===== src/rtl/data_stream_arbiter.sv =====
`default_nettype none
// ============================================================================
// Module      : data_stream_arbiter
// Description : Round-robin burst arbiter that merges N_CH first-word-fall-
//               through word sources into one 32-bit output stream. A source
//               keeps the grant for up to MAX_BURST words. One IDLE cycle
//               separates consecutive grants. Downstream throttling
//               (FIFO_NEAR_FULL) and per-word backpressure (ARB_READY_OUT)
//               are supported.
// Revision    : 1.0 - initial release
// ----------------------------------------------------------------------------
// Optional feature macro: ARB_WORD_COUNT_EN
//    defined   -> per-source 16-bit saturating word counters on WORD_CNT,
//                 cleared by CNT_CLR (clear beats a simultaneous increment)
//    undefined -> WORD_CNT tied to 0, CNT_CLR ignored, no counter flops
// ----------------------------------------------------------------------------
// Ports
//    BUS_CLK         in   1         clock
//    BUS_RSTB        in   1         asynchronous active-low reset
//    ENABLE          in   1         arbitration enable
//    WRITE_IN        in   N_CH      per-source word-available flag (FWFT)
//    DATA_IN         in   32*N_CH   per-source word, source i at [32i+31:32i]
//    READY_OUT       out  N_CH      per-source pop strobe, one per word taken
//    ARB_WRITE_OUT   out  1         output word valid
//    ARB_DATA_OUT    out  32        output word
//    ARB_READY_OUT   in   1         downstream pop of the output word
//    FIFO_NEAR_FULL  in   1         downstream throttle, blocks loads
//    CNT_CLR         in   1         synchronous clear of word counters
//    WORD_CNT        out  16*N_CH   per-source transferred-word counters
// ============================================================================
module data_stream_arbiter #(
   parameter int N_CH      = 4,
   parameter int MAX_BURST = 16
) (
   input  logic                 BUS_CLK,
   input  logic                 BUS_RSTB,
   input  logic                 ENABLE,
   input  logic [N_CH-1:0]      WRITE_IN,
   input  logic [32*N_CH-1:0]   DATA_IN,
   output logic [N_CH-1:0]      READY_OUT,
   output logic                 ARB_WRITE_OUT,
   output logic [31:0]          ARB_DATA_OUT,
   input  logic                 ARB_READY_OUT,
   input  logic                 FIFO_NEAR_FULL,
   input  logic                 CNT_CLR,
   output logic [16*N_CH-1:0]   WORD_CNT
);

   localparam int              GW          = $clog2(N_CH);
   localparam int              BW          = 8;
   localparam logic [BW-1:0]   LAST_LOAD   = BW'(MAX_BURST - 1);
   localparam logic [GW-1:0]   LAST_SRC    = GW'(N_CH - 1);

   typedef enum logic [0:0] {
      ST_IDLE  = 1'b0,
      ST_BURST = 1'b1
   } state_e;

   state_e          state_q;
   logic [GW-1:0]   grant_q;
   logic [GW-1:0]   ptr_q;
   logic [BW-1:0]   burst_cnt_q;
   logic            out_vld_q;
   logic [31:0]     out_data_q;

   logic [GW-1:0]   w_first_req;
   logic [GW-1:0]   w_cand;
   logic [GW-1:0]   w_next_ptr;
   logic [31:0]     w_sel_data;
   logic            w_load;
   logic            w_burst_end;

   // First requesting source at or after the round-robin pointer. The loop
   // runs from the farthest candidate down so the nearest one wins.
   always_comb begin
      w_first_req = ptr_q;
      w_cand      = '0;
      for (int k = N_CH - 1; k >= 0; k--) begin
         w_cand = GW'((int'(ptr_q) + k) % N_CH);
         if (WRITE_IN[w_cand]) begin
            w_first_req = w_cand;
         end
      end
   end

   assign w_sel_data = DATA_IN[{grant_q, 5'b0} +: 32];
   assign w_next_ptr = (grant_q == LAST_SRC) ? '0 : grant_q + 1'b1;

   // A word moves only when the output stage is free or being popped in the
   // same cycle, so a full stage under backpressure never gets overwritten.
   assign w_load = (state_q == ST_BURST) && WRITE_IN[grant_q] &&
                   !FIFO_NEAR_FULL && (!out_vld_q || ARB_READY_OUT);

   // Throttling alone never ends a burst; only a dry source, the burst
   // limit or disabling does.
   assign w_burst_end = (state_q == ST_BURST) &&
                        (!ENABLE || !WRITE_IN[grant_q] ||
                         (w_load && (burst_cnt_q == LAST_LOAD)));

   assign READY_OUT     = w_load ? (N_CH'(1) << grant_q) : '0;
   assign ARB_WRITE_OUT = out_vld_q;
   assign ARB_DATA_OUT  = out_data_q;

   always_ff @(posedge BUS_CLK or negedge BUS_RSTB) begin
      if (!BUS_RSTB) begin
         state_q     <= ST_IDLE;
         grant_q     <= '0;
         ptr_q       <= '0;
         burst_cnt_q <= '0;
         out_vld_q   <= 1'b0;
         out_data_q  <= '0;
      end else begin
         // Output stage: a load at the pop edge keeps the stage valid.
         if (w_load) begin
            out_vld_q  <= 1'b1;
            out_data_q <= w_sel_data;
         end else if (ARB_READY_OUT) begin
            out_vld_q  <= 1'b0;
         end

         case (state_q)
            ST_IDLE: begin
               if (ENABLE && (|WRITE_IN)) begin
                  grant_q     <= w_first_req;
                  burst_cnt_q <= '0;
                  state_q     <= ST_BURST;
               end
            end
            ST_BURST: begin
               if (w_load) begin
                  burst_cnt_q <= burst_cnt_q + 1'b1;
               end
               if (w_burst_end) begin
                  state_q <= ST_IDLE;
                  ptr_q   <= w_next_ptr;
               end
            end
            default: begin
               state_q <= ST_IDLE;
            end
         endcase
      end
   end

`ifdef ARB_WORD_COUNT_EN
   generate
      for (genvar i = 0; i < N_CH; i++) begin : g_word_cnt
         logic [15:0] cnt_q;
         logic [15:0] cnt_d;

         always_comb begin
            cnt_d = cnt_q;
            if (CNT_CLR) begin
               cnt_d = '0;
            end else if (READY_OUT[i] && (cnt_q != 16'hFFFF)) begin
               cnt_d = cnt_q + 16'd1;
            end
         end

         always_ff @(posedge BUS_CLK or negedge BUS_RSTB) begin
            if (!BUS_RSTB) begin
               cnt_q <= '0;
            end else begin
               cnt_q <= cnt_d;
            end
         end

         assign WORD_CNT[16*i +: 16] = cnt_q;
      end
   endgenerate
`else
   assign WORD_CNT = '0;

   logic w_unused_cnt_clr;
   assign w_unused_cnt_clr = CNT_CLR;
`endif

endmodule
`default_nettype wire

===== config.mk =====
export PLATFORM = ihp-sg13g2
export DESIGN_NAME = data_stream_arbiter
export DESIGN_NICKNAME = d
export VERILOG_FILES = /design/src/rtl/data_stream_arbiter.sv
export SDC_FILE = /design/constraint.sdc
export NUM_CORES = 1
export LEC_CHECK = 0
export BUFFER_PORTS_ARGS = -buffer_cell sg13g2_buf_2
export CAP_MARGIN = 10
export CORE_UTILIZATION = 44
export CTS_CLUSTER_DIAMETER = 150
export DETAILED_ROUTE_END_ITERATION = 16
export PLACE_DENSITY = 0.83
export REMOVE_ABC_BUFFERS = 1
export SYNTH_ARGS = -nofsm -noshare
export SYNTH_HDL_FRONTEND = slang
export SYNTH_SLANG_ARGS = --single-unit

===== constraint.sdc =====
create_clock -name BUS_CLK -period 1.5 [get_ports BUS_CLK]
set_input_delay 0 -clock BUS_CLK [delete_from_list [all_inputs] [get_ports BUS_CLK]]
set_output_delay 0 -clock BUS_CLK [all_outputs]
set_load 0.02 [all_outputs]

===== ihp-sg13g2_excerpts/config.mk =====
# From ihp-sg13g2/config.mk (excerpt)
# A value set with ?= is a default, which the design's own settings replace.
export DONT_USE_CELLS += \
sg13g2_lgcp_1 \
sg13g2_sighold \
sg13g2_slgcp_1 \
sg13g2_dfrbp_2
export MIN_ROUTING_LAYER    ?= Metal2
export MAX_ROUTING_LAYER    ?= Metal5

===== ihp-sg13g2_excerpts/tech.lef =====
# From ihp-sg13g2/lef/sg13g2_tech.lef (excerpt)
LAYER Metal2
  TYPE ROUTING ;
  DIRECTION VERTICAL ;
  PITCH 0.48 ;
  WIDTH 0.20 ;
END Metal2
LAYER Metal3
  TYPE ROUTING ;
  DIRECTION HORIZONTAL ;
  PITCH 0.42 ;
  WIDTH 0.20 ;
END Metal3
LAYER Metal4
  TYPE ROUTING ;
  DIRECTION VERTICAL ;
  PITCH 0.48 ;
  WIDTH 0.20 ;
END Metal4
LAYER Metal5
  TYPE ROUTING ;
  DIRECTION HORIZONTAL ;
  PITCH 0.42 ;
  WIDTH 0.20 ;
END Metal5
# From ihp-sg13g2/lef/sg13g2_stdcell.lef (excerpt)
SITE CoreSite
  CLASS CORE ;
  SIZE 0.48 BY 3.78 ;
END CoreSite

===== ihp-sg13g2_excerpts/setRC.tcl =====
# From ihp-sg13g2/setRC.tcl (excerpt)
# Resistance in kohm and capacitance in pF, per um of wire. Final timing uses extracted values instead.
set_layer_rc -layer Metal2 -resistance 2.53519E-03 -capacitance 1.69121E-04
set_layer_rc -layer Metal3 -resistance 1.54329E-03 -capacitance 1.82832E-04
set_layer_rc -layer Metal4 -resistance 6.31424E-04 -capacitance 1.66454E-04
set_layer_rc -layer Metal5 -resistance 6.84051E-04 -capacitance 8.57431E-05
set_wire_rc -signal -resistance 2.07259E-03 -capacitance 1.73072E-04
set_wire_rc -clock -resistance 2.48603E-03 -capacitance 1.44812E-04

===== ihp-sg13g2_excerpts/cells.lib =====
/* Excerpt of the cell library that the flow read, with its values unchanged. It holds, for a
   selection of cell families, the type with the most instances after synthesis of the first run. It
   also covers part of the worst setup path after layout of the first run. Some of that path's arcs
   have their delay table, in full. The other tables are samples, cut to their first index points.
   Everything else is left out. */
/* ihp-sg13g2/lib/sg13g2_stdcell_typ_1p20V_25C.lib */
library (sg13g2_stdcell_typ_1p20V_25C) {
  delay_model : table_lookup;
  capacitive_load_unit (1,pf);
  leakage_power_unit : "1pW";
  time_unit : "1ns";
  voltage_unit : "1V";
  input_threshold_pct_fall : 50;
  input_threshold_pct_rise : 50;
  nom_temperature : 25;
  nom_voltage : 1.2;
  output_threshold_pct_fall : 50;
  output_threshold_pct_rise : 50;
  slew_lower_threshold_pct_fall : 20;
  slew_lower_threshold_pct_rise : 20;
  slew_upper_threshold_pct_fall : 80;
  slew_upper_threshold_pct_rise : 80;
  operating_conditions (sg13g2_stdcell_typ_1p20V_25C) {
    process : 1;
    temperature : 25;
    voltage : 1.2;
  }
  power_lut_template (POWER_7x7ds1) {
    variable_1 : input_transition_time;
    variable_2 : total_output_net_capacitance;
  }
  lu_table_template (TIMING_DELAY_7x7ds1) {
    variable_1 : input_net_transition;
    variable_2 : total_output_net_capacitance;
  }
  power_lut_template (passive_POWER_7x1ds1) {
    variable_1 : input_transition_time;
  }
  cell (sg13g2_buf_1) {
    area : 7.2576;
    cell_leakage_power : 110.317;
    pin (X) {
      direction : "output";
      function : "A";
      max_capacitance : 0.3;
      timing () {
        related_pin : "A";
        timing_sense : positive_unate;
        timing_type : combinational;
        cell_rise (TIMING_DELAY_7x7ds1) {
          index_1 ("0.0186, 0.0966, 0.174, 0.3294, 0.6408, 1.263, 2.5074");
          index_2 ("0.001, 0.0234, 0.039, 0.0648, 0.108, 0.18, 0.3");
          values ( \
            "0.0497009, 0.115315, 0.158891, 0.230819, 0.350969, 0.551218, 0.884669", \
            "0.0829743, 0.149228, 0.192875, 0.26469, 0.385024, 0.585176, 0.91895", \
            "0.103788, 0.170779, 0.214343, 0.286279, 0.406452, 0.606907, 0.940268", \
            "0.132908, 0.202704, 0.246186, 0.317797, 0.437829, 0.63809, 0.971759", \
            "0.172056, 0.249008, 0.292117, 0.363637, 0.483223, 0.683356, 1.01661", \
            "0.224761, 0.315172, 0.358203, 0.429152, 0.5489, 0.747993, 1.08054", \
            "0.295565, 0.406667, 0.45348, 0.525325, 0.64542, 0.845755, 1.1786" \
          );
        }
      }
    }
    pin (A) {
      direction : "input";
      capacitance : 0.00226339;
      rise_capacitance : 0.00229273;
      fall_capacitance : 0.00223405;
    }
  }
  cell (sg13g2_dfrbpq_1) {
    area : 48.9888;
    cell_leakage_power : 510.516;
    pin (Q) {
      direction : "output";
      function : "IQ";
      max_capacitance : 0.3;
      timing () {
        related_pin : "CLK";
        timing_sense : non_unate;
        timing_type : rising_edge;
        cell_rise (TIMING_DELAY_7x7ds1) {
          index_1 ("0.0186, 0.0966, 0.174, 0.3294, 0.6408, 1.263, 2.5074");
          index_2 ("0.001, 0.0234, 0.039, 0.0648, 0.108, 0.18, 0.3");
          values ( \
            "0.156312, 0.221556, 0.264872, 0.336742, 0.456284, 0.655461, 0.98727", \
            "0.193883, 0.259702, 0.303134, 0.374646, 0.494267, 0.693571, 1.02603", \
            "0.219552, 0.28525, 0.328671, 0.400172, 0.519756, 0.718981, 1.05283", \
            "0.258003, 0.323679, 0.367198, 0.438686, 0.558207, 0.75734, 1.0894", \
            "0.313349, 0.378983, 0.422406, 0.494019, 0.613563, 0.812697, 1.14462", \
            "0.389671, 0.455303, 0.498808, 0.570266, 0.689911, 0.889149, 1.22102", \
            "0.492522, 0.55849, 0.601935, 0.673454, 0.793027, 0.992345, 1.32417" \
          );
        }
      }
    }
    pin (CLK) {
      direction : "input";
      capacitance : 0.00276968;
      rise_capacitance : 0.00296935;
      fall_capacitance : 0.00253673;
      internal_power () {
        rise_power (passive_POWER_7x1ds1) {
          index_1 ("0.0186, 0.0966, 0.174");
          values ( \
            "0.0110468, 0.0106605, 0.0106869" \
          );
        }
      }
    }
    pin (D) {
      direction : "input";
      capacitance : 0.00141962;
      rise_capacitance : 0.00140953;
      fall_capacitance : 0.00142972;
    }
    pin (RESET_B) {
      direction : "input";
      capacitance : 0.00508666;
      rise_capacitance : 0.00509659;
      fall_capacitance : 0.00507838;
    }
    ff (IQ,IQN) {
      clear : "RESET_B'";
      clocked_on : "CLK";
      next_state : "D";
    }
  }
  cell (sg13g2_mux2_1) {
    area : 18.144;
    cell_leakage_power : 246.339;
    pin (X) {
      direction : "output";
      function : "(!S*A0)+(S*A1)";
      max_capacitance : 0.3;
      internal_power () {
        related_pin : "S";
        rise_power (POWER_7x7ds1) {
          index_1 ("0.0186, 0.0966, 0.174");
          index_2 ("0.001, 0.0234");
          values ( \
            "0.00907677, 0.00945737", \
            "0.00898543, 0.00934673", \
            "0.00895423, 0.00924473" \
          );
        }
      }
    }
    pin (A0) {
      direction : "input";
      capacitance : 0.00278055;
      rise_capacitance : 0.00282301;
      fall_capacitance : 0.00273808;
    }
    pin (A1) {
      direction : "input";
      capacitance : 0.00288461;
      rise_capacitance : 0.0029269;
      fall_capacitance : 0.00284232;
    }
    pin (S) {
      direction : "input";
      capacitance : 0.00505031;
      rise_capacitance : 0.00509659;
      fall_capacitance : 0.00500403;
    }
  }
  cell (sg13g2_nand2b_1) {
    area : 9.072;
    cell_leakage_power : 128.618;
    pin (Y) {
      direction : "output";
      function : "!(!A_N*B)";
      max_capacitance : 0.3;
    }
    pin (A_N) {
      direction : "input";
      capacitance : 0.00224218;
      rise_capacitance : 0.0022721;
      fall_capacitance : 0.00221226;
    }
    pin (B) {
      direction : "input";
      capacitance : 0.00302537;
      rise_capacitance : 0.00314371;
      fall_capacitance : 0.00290704;
    }
  }
  cell (sg13g2_nor3_1) {
    area : 9.072;
    pin (Y) {
      direction : "output";
      function : "!(A+B+C)";
      max_capacitance : 0.3;
      timing () {
        related_pin : "B";
        timing_sense : negative_unate;
        timing_type : combinational;
        cell_rise (TIMING_DELAY_7x7ds1) {
          index_1 ("0.0186, 0.0966, 0.174, 0.3294, 0.6408, 1.263, 2.5074");
          index_2 ("0.001, 0.0234, 0.039, 0.0648, 0.108, 0.18, 0.3");
          values ( \
            "0.0713288, 0.270165, 0.406929, 0.632144, 1.00944, 1.63824, 2.68612", \
            "0.0964829, 0.298894, 0.436026, 0.66196, 1.03993, 1.66866, 2.71678", \
            "0.112423, 0.325133, 0.462346, 0.688677, 1.06671, 1.69619, 2.74478", \
            "0.133441, 0.375226, 0.51581, 0.743072, 1.12124, 1.75103, 2.80035", \
            "0.161297, 0.45986, 0.614888, 0.851935, 1.23404, 1.86441, 2.91316", \
            "0.203621, 0.587076, 0.772111, 1.03961, 1.44614, 2.08793, 3.13766", \
            "0.268895, 0.768212, 1.00489, 1.33168, 1.80298, 2.50073, 3.58586" \
          );
        }
      }
    }
    pin (A) {
      direction : "input";
      capacitance : 0.00301098;
      rise_capacitance : 0.00297013;
      fall_capacitance : 0.00305182;
    }
    pin (B) {
      direction : "input";
      capacitance : 0.00302226;
      rise_capacitance : 0.00301265;
      fall_capacitance : 0.00303188;
    }
    pin (C) {
      direction : "input";
      capacitance : 0.00289876;
      rise_capacitance : 0.00297618;
      fall_capacitance : 0.00282134;
    }
  }
  cell (sg13g2_o21ai_1) {
    area : 9.072;
    cell_leakage_power : 126.64;
    pin (Y) {
      direction : "output";
      function : "!((A1+A2)*B1)";
      max_capacitance : 0.3;
    }
    pin (A1) {
      direction : "input";
      capacitance : 0.00337155;
      rise_capacitance : 0.00346418;
      fall_capacitance : 0.00327892;
    }
    pin (A2) {
      direction : "input";
      capacitance : 0.0033406;
      rise_capacitance : 0.00352754;
      fall_capacitance : 0.00315366;
    }
    pin (B1) {
      direction : "input";
      capacitance : 0.00320963;
      rise_capacitance : 0.00329962;
      fall_capacitance : 0.00311964;
    }
  }
}

=== Yosys cells after proc, flatten, opt, wreduce, memory -nomap -nowiden ===
Index checks and enable logic that the tools add are counted.

* Eq/ne operators: 4
* Order comparisons: 5
* Multiplexer cells: 24
* Shift-type cells: 2
* Reduce and logical (&&, ||, !) cells: 18
* Divide/modulo/power cells: 0
* Multiply operators: 0
* Add/sub/neg operators: 5
* Bitwise logic cells: 1

{| class="wikitable"
|+ Operators with widths
! kind !! count
|-
| 128-bit by 8-bit indexed part select with 32-bit output || 1
|-
| 8-bit 2-to-1 mux || 2
|-
| 8-bit one-hot mux with 2 select lines || 1
|-
| 2-bit by 3-bit less-than comparator with 1-bit output, second input constant || 5
|-
| 1-bit binary-select mux with 2-bit select || 5
|-
| 2-bit 2-to-1 mux || 5
|-
| 1-bit 2-to-1 mux || 9
|-
| 8-bit by 1-bit adder with 8-bit output, second input constant || 1
|-
| 8-bit by 4-bit == test with 1-bit output, second input constant || 1
|-
| 1-bit logical AND || 6
|-
| 2-bit AND reduction || 3
|-
| 2-bit by 1-bit adder with 2-bit output, second input constant || 2
|-
| 2-bit adder, second input constant || 2
|-
| 1-bit zero test || 4
|-
| 4-bit 2-to-1 mux || 1
|-
| 4-bit OR reduction || 1
|-
| 1-bit by 2-bit << shifter with 4-bit output, first input constant || 1
|-
| 1-bit logical OR || 3
|-
| 2-bit == test, second input constant || 1
|-
| 2-bit by 1-bit inequality test with 1-bit output, second input constant || 1
|-
| 2-bit inequality test, second input constant || 1
|-
| 1-bit one-hot mux with 2 select lines || 1
|-
| 2-bit nonzero test || 1
|-
| 1-bit inverter || 1
|}

* Bits in read-only memories: 0
* Memories kept: 0
* Register bits: 46
* Word-level logic and storage cells: 65
* Bits in latches: 0
* Bits in writable memories: 0

=== Longest topological paths before layout ===
Gate-level depths: netlist of the first run.

* Depth after elaboration: 10
* Gate-level depth with buffers: 7
* Depth with buffers taken out: 5

=== Least setup slack after synthesis of the first run ===
OpenSTA, ideal clock, no wires.

* Path kind: reg-to-reg
* Start point: register grant_q[1]
* End point: register out_data_q[0], in the netlist ARB_DATA_OUT[0]
* Setup slack: 0.325 ns
* Stages on the path, launching flop included: 5
* Data required time: 1.378 ns
* Buffers on the path: 2
* Setup time: 0.122 ns
* Clock period less this slack: 1.175 ns
* Arrival time: 1.053 ns
* Cells stage by stage: dfrbpq_1 -> buf_16 -> buf_1 -> mux4_1 -> mux2_1

* Word-level cells in the longest chain between the ends: 5
* Elaborated cells between the ends (all ways): 6
* Those cells by class: shift: 1; mux: 2; reduce/logical: 3

{| class="wikitable"
|+ RTL lines
! what !! RTL line !! source
|-
| start, declared || 60 || <nowiki>logic [GW-1:0] grant_q;</nowiki>
|-
| start signal, assigned || 124 || <nowiki>grant_q <= w_first_req;</nowiki>
|-
| branches (longest 5 deep; another with 128-bit by 8-bit indexed part select with 32-bit output) || -- ||
|-
| end signal, assigned || 116 || <nowiki>out_data_q <= w_sel_data;</nowiki>
|-
| end, declared || 64 || <nowiki>logic [31:0] out_data_q;</nowiki>
|}

Several ways; the timed one is not identified. The select of a mux whose other input is x is not followed.
A chain may end at the register's enable or synchronous reset.

=== Worst setup path after layout of the first run ===
* Start point: register grant_q[1]
* End point: output port READY_OUT[3]

* Word-level cells in the longest chain between the ends: 6
* Elaborated cells between the ends (all ways): 7
* Those cells by class: shift: 1; mux: 3; reduce/logical: 3

{| class="wikitable"
|+ RTL lines
! what !! RTL line !! source
|-
| 1-bit binary-select mux with 2-bit select || 91 || <nowiki>assign w_load = (state_q == ST_BURST) && WRITE_IN[grant_q] &&</nowiki>
|-
| 1-bit 2-to-1 mux (not written as such) || 91 ||
|-
| 1-bit logical AND (2 in a row) || 91 ||
|-
| 1-bit logical AND || 92 || <nowiki>!FIFO_NEAR_FULL && (!out_vld_q || ARB_READY_OUT);</nowiki>
|-
| 4-bit 2-to-1 mux (*) || 100 || <nowiki>assign READY_OUT = w_load ? (N_CH'(1) << grant_q) : '0;</nowiki>
|-
| end, declared || 40 || <nowiki>output logic [N_CH-1:0] READY_OUT,</nowiki>
|}

Every way passes the cells marked *; elsewhere a longest branch is shown, timed or not. The select of a mux whose other input is x is not followed.

=== The excerpt's cells in the synthesized netlist of the first run ===
{| class="wikitable"
|+ Instances and area
! library cell !! count !! area (µm²)
|-
| buf_1 || 72 || 522.5
|-
| dfrbpq_1 || 46 || 2253.5
|-
| mux2_1 || 35 || 635.0
|-
| o21ai_1 || 9 || 81.6
|-
| nand2b_1 || 6 || 54.4
|-
| nor3_1 || 5 || 45.4
|-
| other types (20) || 86 || 1863.4
|-
| all cells || 259 || 5455.9
|}

=== Cell delays on the worst setup path of the routed design of the first run ===
Extracted parasitics: loads include the wires, and delays are computed at the effective capacitance, not at the whole load.

* Path kind: reg-to-output
* Clock arrival at the launching flip-flop: 0.2275 ns

{| class="wikitable"
|+ Arcs
! library cell !! pins !! transitions !! input wire delay (ns) !! input slew (ns) !! fanout !! load (pF) !! cell delay (ns)
|-
| dfrbpq_1 || CLK -> Q || rise -> rise || 0.0000 || 0.0430 || 2 || 0.0156 || 0.2106
|-
| buf_2 || A -> X || rise -> rise || 0.0001 || 0.0716 || 7 || 0.0656 || 0.1776
|-
| buf_2 || A -> X || rise -> rise || 0.0015 || 0.1399 || 6 || 0.0803 || 0.2246
|-
| buf_1 || A -> X || rise -> rise || 0.0024 || 0.1696 || 4 || 0.0207 || 0.1613
|-
| inv_1 || A -> Y || rise -> fall || 0.0002 || 0.0930 || 3 || 0.0113 || 0.0741
|-
| nor3_1 || B -> Y || fall -> rise || 0.0001 || 0.0540 || 1 || 0.0043 || 0.1124
|-
| buf_2 || A -> X || rise -> rise || 0.0001 || 0.1242 || 1 || 0.0250 || 0.1395
|}

* Arrival time: 1.3323 ns
* Data required time: 1.5000 ns
* Setup slack: 0.1677 ns

==> results_dict.tcl, run 1 <==
set metrics [dict create \
    busiest_layer "Metal2" \
    timing.slew.headroom 0.8406 \
    tritoncts "built" \
    tightest_slew_ns 0.3997 \
    numPortBuffers 173 \
    tns_ns 0 \
    gp_congestion 0.5633 \
    slew_viol_final 0 \
    grt_max_degree 9 \
    cp-end-kind "output pin" \
    ant_nets 0 \
    wl_per_cell_um 30.50 \
    yosysTopAreaCellShare 0.4130 \
    yosysWarnings 1 \
    p_sw_mw 1.621 \
    clock_skew_ns 0.002939 \
    num_vias 2378 \
    cp_max_fo 7 \
    reg2reg_to "ARB_DATA_OUT[7]" \
    post_cts.repair.setup_buffers 0 \
    min_from "WRITE_IN[1]" \
    max_freq_ghz 0.7506 \
    fp.dieH_um 146.4 \
    drive_gt1_frac 0.4065 \
    num_rows 29 \
    overflow 0 \
    reg2regPathDepth 4 \
    min_path_cells 4 \
    yosysTopAreaCell "dfrbpq_1" \
    clk_latency_ns 0.23 \
    crit_required_ns 1.50 \
    setup_viol 0 \
    cpMostUsedCell "buf_2" \
    power_frac_comb 0.474 \
    dominantRegCellSynth "dfrbpq_1" \
    via_per_inst 5.170 \
    nets 598 \
    clkTransAtPathRegs_ns 0.04 \
    power_mw 5.766 \
    hold_viol_final 0 \
    die_width_um 146.4 \
    htree_levels 3 \
    yosys-top-cells-area "dfrbpq_1 41%, mux4_1 23%, mux2_1 12%, buf_1 9.6%, buf_8 1.7%" \
    use_metal2 0.2101 \
    antenna_cells 0 \
    drc_errors 0 \
    dr.pass1.iters 4 \
    status "complete, no violations" \
    gr-usage-metal3 0.1408 \
    period_share 0.8882 \
    slowest_stage "buf_2" \
    rsz0062_at_grt "false" \
    grt_pass1_wl_um 20100 \
    clock_power_share 0.084 \
    switching_share 0.2810 \
    path_cells "buf_2 > buf_2 > buf_1 > inv_1 > nor3_1 > buf_2" \
    avgSynthCellArea_um2 21.07 \
    root_buffer "buf_4" \
    r2r-start "grant_q[1]" \
    layout_min_cycle_time_ns 1.332 \
    p_seq_frac 0.442 \
    drv_fanout 0 \
    start_util 0.4489 \
    first_global_vias 2646 \
    clock_path_buffers 2 \
    io-pin-count 239 \
    use_metal4 0 \
    synth_seq_cells 46 \
    whs_endpoint "grant_q[1]" \
    die_area_mm2 0.02142 \
    nFillCells 619 \
    place_hpwl_um 12260 \
    ys_seq_area_frac 0.4130 \
    core-area_mm2 0.01215 \
    antenna_found_initial 0 \
    worst-r2r-setup-slack_ns 0.18 \
    grt_usage 0.08569 \
    drtIter0Drc 102 \
    hold_path_class "in -> reg" \
    cp.arrival_ns 1.33 \
    yosysMostFrequentCell "buf_1" \
    critical-path-max-stage-delay_ns 0.22 \
    routed_wl_um 14030 \
    drv_cap 0 \
    leakagePower_nw 358.6 \
    tapCellCount 0 \
    criticalPathCategory "reg -> out" \
    cp-start-kind "flip-flop" \
    synthCells 259 \
    cts_sinks 46 \
    powerDensity_mw_per_mm2 796.3 \
    syn_to_final_growth_pct 32.72 \
    numCtsBuffers 9 \
    syn_area_mm2 0.005456 \
    synth.cells.most_frequent "72 x buf_1, 46 x dfrbpq_1, 35 x mux2_1" \
    intPower_mw 4.145 \
    ir_drop_mv 8.972 \
    synth_cell_types 26 \
]
state kept, by name, summed over array words and instances (netlist names):
signal         count
ptr_q              2
grant_q            2
ARB_WRITE_OUT      1
burst_cnt_q        8
state_q            1
ARB_DATA_OUT      32
power groups by stage:
| stage | Clock (mW) | Sequential (mW) | Combinational, mW |
|---|---|---|---|
| after CTS | 0.495 | 2.55 | 2.75 |
| after detailed placement | 0 | 2.57 | 2.72 |
| final | 0.485 | 2.55 | 2.73 |
| after global placement | 0 | 2.56 | 2.68 |
| after floorplan | 0 | 3.02 | 1.55 |
| after global routing | 0.537 | 2.59 | 2.90 |
layer usage:
metal   vias to the layer above  wire length (µm)
Metal5                        -                 0
Metal4                        0                93
Metal3                       14              6604
Metal2                     1071              7334
Metal1                     1293                 -
kinds of logic after synthesis:
logic type / count (synthesis) / synth area share
mux: 68 / 0.3469
compound gates: 12 / 0.02028
simple gates: 45 / 0.07815
xor+xnor: 5 / 0.01330
flops: 46 / 0.4130
buf+inv: 82 / 0.1270
other cells: 1 / 0.001330
worst max path at each step:
stage,to,startpoint,slack (ns),cells after the start
CTS,READY_OUT[2],grant_q[1],0.003,6
detailed placement,ARB_DATA_OUT[12],grant_q[1],0.19,4
global route,READY_OUT[3],grant_q[1],0.003,5
finish,READY_OUT[3],grant_q[1],0.17,6
global placement,ARB_DATA_OUT[19],grant_q[1],0.21,4
floorplan,burst_cnt_q[3],grant_q[1],-1.22,5
cells in the final DEF (no fill, tap or decap), drive strengths merged, types with 6 or more instances in the layout:
| cell | count |
|---|---|
| dfrbpq | 46 |
| mux4 | 33 |
| nand2 | 6 |
| buf | 211 |
| inv | 6 |
| nand2b | 6 |
| tielo | 64 |
| o21ai | 9 |
| mux2 | 35 |
worst max-delay path: cells and delay by family, from the launching register on:
| family | cells | cell delay, ns |
|---|---|---|
| DFF | 1 | 0.21 |
| buffers and inverters | 5 | 0.77 |
| and+or+nand+nor | 1 | 0.11 |
layout make-up:
| class | count | area, µm² | share of cell area |
|---|---|---|---|
| clock buffer | 9 | 130.6 | 0.01804 |
| clock inverter | 2 | 10.89 | 0.001503 |
| inverter | 4 | 21.77 | 0.003007 |
| multi-input combinational | 130 | 2502 | 0.3455 |
| sequential | 46 | 2253 | 0.3112 |
| tie | 64 | 464.5 | 0.06414 |
| timing repair buffer | 205 | 1858 | 0.2566 |
through the flow:
step             util  instance area (µm²)  worst slack [ns]  hold WS, ns  cells
6_report       0.5958                 7241            0.1677      0.03249    460
5_1_grt        0.5958                 7241          0.003252      0.03593    460
4_1_cts        0.5956                 7239          0.003173      0.01881    460
3_5_place_dp   0.5799                 7049            0.1892       0.2051    446
3_3_place_gp   0.5799                 7049            0.2059       0.2055    446
2_1_floorplan       -                 5242            -1.216      0.09701    244
what timing repair did:
item,CTS,global route
endpoints found under the hold margin,6,0
setup endpoints to repair,0,2
hold buffers,3,0
resized for setup,0,1
Note: power is estimated with default switching activity, not from simulation.
==> run 2, diff against run 1 <==
--- a/config.mk
+++ b/config.mk
@@ -10,7 +10,7 @@
 export CORE_UTILIZATION = 44
 export CTS_CLUSTER_DIAMETER = 150
 export DETAILED_ROUTE_END_ITERATION = 16
-export PLACE_DENSITY = 0.83
+export PLACE_DENSITY = 0.84
 export REMOVE_ABC_BUFFERS = 1
 export SYNTH_ARGS = -nofsm -noshare
 export SYNTH_HDL_FRONTEND = slang
==> run 2 against run 1 <==
  * Register-to-register slack worse by 0.05 ns
  * Total power rose by 0.20%
  * Sequential power hardly changed
  * Clock-buffer cell count unchanged
  * Largest cell class unchanged
==> results_dict.tcl, run 2 (synthesis gave the netlist of run 1 again) <==
set metrics [dict create \
    status "complete, no violations" \
    setup_viol 0 \
    numPortBuffers 173 \
    nets 602 \
    design_area_mm2 0.007261 \
    powerDensity_mw_per_mm2 795.7 \
    largest_reg_flops 32 \
    tritoncts "built" \
    grt_max_degree 9 \
    tightest_slew_ns 0.3669 \
    mostFrequentLayoutCell "buf_2" \
    drc_errors 0 \
    nFillCells 621 \
    criticalPathCategory "reg -> reg" \
    crit_required_ns 1.62 \
    clk_latency_ns 0.23 \
    antenna_cells 0 \
    antenna_found_initial 0 \
    cpMostUsedCell "buf_1" \
    htree_levels 3 \
    seq_area_mm2 0.002253 \
    final_util 0.5974 \
    setup_slack_ns 0.1348 \
    syn_to_final_growth_pct 33.09 \
    max_freq_ghz 0.7325 \
    rsz0062_at_grt "false" \
    r2r-start "grant_q[1]" \
    hold_viol_final 0 \
    drv_cap 0 \
    numCtsBuffers 9 \
    cp_max_fo 8 \
    num_rows 29 \
    ir_drop_mv 8.016 \
    start_util 0.4489 \
    min_from "WRITE_IN[1]" \
    wl_per_cell_um 31.91 \
    slowest_stage "buf_1" \
    path_cells "buf_1 > buf_1 > mux4_1 > mux2_1" \
    timing.slew.headroom 0.8537 \
    drtIter0Drc 194 \
    place_hpwl_um 12830 \
    dp.cells 447 \
    leakagePower_nw 355.1 \
    clock_skew_ns 0.002674 \
    num_vias 2542 \
    worst-r2r-setup-slack_ns 0.13 \
    io-pin-count 239 \
    slew_viol_final 0 \
    hold_path_class "in -> reg" \
    reg2regPathDepth 4 \
    layout_min_cycle_time_ns 1.365 \
    tns_ns 0 \
    multiInputGateArea_mm2 0.002502 \
    fp.dieH_um 146.4 \
    critical-path-max-stage-delay_ns 0.35 \
    die_area_mm2 0.02142 \
    min_path_cells 4 \
    cp-start-kind "flip-flop" \
    overflow 0 \
    tapCellCount 0 \
    gp_congestion 0.5900 \
    via_per_inst 5.478 \
    clock_path_buffers 2 \
    cp-end-kind "flip-flop" \
    period_share 0.9102 \
    layout_common_cells "176 x buf_2, 64 x tielo, 46 x dfrbpq_1, 35 x mux2_1, 33 x mux4_1" \
    fin_cells 464 \
    clkTransAtPathRegs_ns 0.05 \
    die_width_um 146.4 \
    drive_gt1_frac 0.4030 \
    cts_sinks 46 \
    dr.pass1.iters 4 \
    routed_wl_um 14800 \
    drv_fanout 0 \
    grt_pass1_wl_um 21250 \
    ant_nets 0 \
    core-area_mm2 0.01215 \
    whs_endpoint "grant_q[1]" \
    reg2reg_to "ARB_DATA_OUT[2]" \
    root_buffer "buf_4" \
    cp.arrival_ns 1.48 \
    place_area_mm2 0.007040 \
    first_global_vias 2782 \
    place_ws_ns 0.07376 \
    grt_usage 0.09059 \
]
## run 2: final cells by class
class,instances,area share
multi-input cells,130,0.3446
flip-flops and latches,46,0.3103
repair buffers,209,0.2586
tie cells,64,0.06397
clock buffers,9,0.01799
inverters,4,0.002999
clock inverters,2,0.001499
## run 2: worst max-delay path by stage
stage                    start          endpoint  slack [ns]  depth (start not counted)
global placement    grant_q[1]  ARB_DATA_OUT[18]        0.11                          4
global route        grant_q[1]  ARB_DATA_OUT[15]        0.04                          5
CTS                 grant_q[1]      READY_OUT[2]        0.07                          4
finish              grant_q[1]   ARB_DATA_OUT[2]        0.13                          4
floorplan           grant_q[1]    burst_cnt_q[3]       -1.22                          5
detailed placement  grant_q[1]  ARB_DATA_OUT[18]        0.07                          4
## run 2: through the flow
| stage | total power [mW] | hold slack [ns] |
|---|---|---|
| 2_1_floorplan | 4.577 | 0.09701 |
| 3_3_place_gp | 5.223 | 0.2020 |
| 3_5_place_dp | 5.278 | 0.2020 |
| 4_1_cts | 5.786 | 0.01662 |
| 5_1_grt | 6.031 | 0.02678 |
| 6_report | 5.778 | 0.02987 |
## run 2: where the power goes
| group | switching (mW) | internal (mW) | total, mW |
|---|---|---|---|
| logic | 1.19 | 1.54 | 2.73 |
| clock network | 0.263 | 0.224 | 0.488 |
| registers | 0.192 | 2.37 | 2.56 |
## run 2: critical path, delay by kind of cell (launching register included)
kind,cells,cell delay (ns)
buf+inv,2,0.58
flops,1,0.22
mux,2,0.45
## run 2: timing repair
action,in CTS,in global routing
setup buffers,0,3
hold endpoints to repair,5,0
setup endpoints to repair,0,3
resized for setup,0,1
hold buffers,3,0
## run 2: metal layers
| layer | routed length (µm) | vias up | global-route usage |
|---|---|---|---|
| Metal5 | 0 | - | 0 |
| Metal2 | 7465 | 1194 | 0.2211 |
| Metal4 | 165 | 0 | 0 |
| Metal3 | 7174 | 45 | 0.1496 |
| Metal1 | - | 1303 | - |
==> run 3, diff against run 2 <==
--- a/config.mk
+++ b/config.mk
@@ -7,10 +7,11 @@
 export LEC_CHECK = 0
 export BUFFER_PORTS_ARGS = -buffer_cell sg13g2_buf_2
 export CAP_MARGIN = 10
-export CORE_UTILIZATION = 44
+export CORE_MARGIN = 30
+export CORE_UTILIZATION = 30
 export CTS_CLUSTER_DIAMETER = 150
 export DETAILED_ROUTE_END_ITERATION = 16
-export PLACE_DENSITY = 0.84
+export PLACE_DENSITY = 0.61
 export REMOVE_ABC_BUFFERS = 1
 export SYNTH_ARGS = -nofsm -noshare
 export SYNTH_HDL_FRONTEND = slang
==> run 3 against run 2 <==
  * Critical path depth up 2
  * Sequential cell count unchanged
  * Critical endpoint is now READY_OUT[3]
  * Clock power about the same
  * Critical path type is now reg -> out
==> results_dict.tcl, run 3 (synthesis gave the netlist of run 1 again) <==
set metrics [dict create \
    cp-end-kind "output pin" \
    hold_viol_final 0 \
    mostFrequentLayoutCell "buf_2" \
    wirelength_metal2_um 8375 \
    slew_viol_final 0 \
    drv_cap 0 \
    reg2reg_to "ARB_DATA_OUT[1]" \
    tritoncts "built" \
    design_area_mm2 0.007268 \
    min_from "WRITE_IN[1]" \
    cp.arrival_ns 1.36 \
    leakagePower_nw 699.6 \
    layout_common_cells "175 x buf_2, 64 x tielo, 46 x dfrbpq_1, 35 x mux2_1, 33 x mux4_1" \
    numPortBuffers 173 \
    critical-path-max-stage-delay_ns 0.29 \
    dr.pass1.iters 4 \
    drtIter0Drc 80 \
    timing.slew.headroom 0.8459 \
    start_util 0.3068 \
    setup_viol 0 \
    num_vias 2415 \
    grt_usage 0.06210 \
    die_area_mm2 0.03797 \
    metal4_length_um 9 \
    tns_ns 0 \
    cp-start-kind "flip-flop" \
    htree_levels 3 \
    grt_max_degree 9 \
    place_area_mm2 0.007071 \
    clk_latency_ns 0.23 \
    powerDensity_mw_per_mm2 800.5 \
    ant_nets 0 \
    fp.dieH_um 194.9 \
    tapCellCount 0 \
    antenna_found_initial 0 \
    numCtsBuffers 9 \
    criticalPathCategory "reg -> out" \
    wl_per_cell_um 39.24 \
    fin_cells 464 \
    r2r-start "grant_q[0]" \
    path_cells "mux4_1 > buf_1 > nand3_1 > buf_1 > nor3_1 > buf_2" \
    whs_endpoint "grant_q[1]" \
    via_per_inst 5.205 \
    gp_congestion 0.6363 \
    largest_reg_flops 32 \
    whs_ns 0.03918 \
    period_share 0.9079 \
    cp_max_fo 7 \
    clock_path_buffers 2 \
    antenna_cells 0 \
    clock_skew_ns 0.003755 \
    rsz0062_at_grt "false" \
    drc_errors 0 \
    core-area_mm2 0.01778 \
    routed_wl_um 18210 \
    dp.cells 449 \
    syn_to_final_growth_pct 33.22 \
    die_width_um 194.9 \
    clkTransAtPathRegs_ns 0.05 \
    worst-r2r-setup-slack_ns 0.20 \
    num_rows 35 \
    cts_resized 0 \
    first_global_vias 2857 \
    reg2regPathDepth 4 \
    max_freq_ghz 0.7343 \
    crit_required_ns 1.50 \
    hold_path_class "in -> reg" \
    layout_min_cycle_time_ns 1.362 \
    place_hpwl_um 16220 \
    slowest_stage "dfrbpq_1" \
    min_path_cells 4 \
    cpMostUsedCell "buf_1" \
    io-pin-count 239 \
    grt_pass1_wl_um 25040 \
    nets 602 \
    tightest_slew_ns 0.3864 \
    overflow 0 \
    final_util 0.4088 \
    wl_metal3_um 9823 \
    drv_fanout 0 \
    root_buffer "buf_4" \
    drive_gt1_frac 0.4009 \
    ir_drop_mv 4.930 \
    status "complete, no violations" \
    cts_sinks 46 \
]
## run 3: cell count changes in the layout (fill, tap and decap cells not counted)
cell   delta
buf_1     +1
buf_2     -1
buf_8     +1
buf_4     -1
## run 3: area by class of cell
class / instances / area, µm²
clock buffer: 9 / 130.6
multi-input combinational: 130 / 2502
inverter: 4 / 21.77
sequential: 46 / 2253
fill: 1098 / 10510
tie: 64 / 464.5
clock inverter: 2 / 10.89
timing repair buffer: 209 / 1885
## run 3: metal layers
layer | part of all wire | track usage
Metal5 | 0 | 0
Metal4 | 0.00049 | 0
Metal3 | 0.54 | 0.1191
Metal2 | 0.46 | 0.1297
## run 3: worst max-delay path, delay by kind of cell, from the launching register on
family	cells	cell delay, ns
buffers and inverters	3	0.44
flip-flops	1	0.29
multiplexers	1	0.15
AND/OR/NAND/NOR	2	0.25
## run 3: repair_timing
action | 4_1_cts | 5_1_grt
setup endpoints to repair | 0 | 3
hold endpoints to repair | 6 | 0
hold buffers | 3 | 0
setup buffers | 0 | 1
## run 3: power by group
group | switching (mW) | internal (mW)
clock network | 0.266 | 0.225
logic | 1.20 | 1.55
registers | 0.205 | 2.37
## run 3: how the worst max path moves through the flow
stage	slack, ns	cells after the start	from	endpoint
floorplan	-1.22	5	grant_q[1]	burst_cnt_q[3]
global placement	0.21	4	grant_q[1]	ARB_DATA_OUT[11]
detailed placement	0.19	4	grant_q[0]	ARB_DATA_OUT[31]
CTS	0.04	6	grant_q[0]	READY_OUT[3]
global route	0.04	6	grant_q[0]	READY_OUT[3]
finish	0.14	6	grant_q[0]	READY_OUT[3]
## run 3: per-stage QoR
step	setup WS, ns	power [mW]
final	0.1382	5.818
after global routing	0.03659	6.082
after global placement	0.2066	5.326
after detailed placement	0.1936	5.345
after CTS	0.03669	5.853
after floorplan	-1.216	4.577
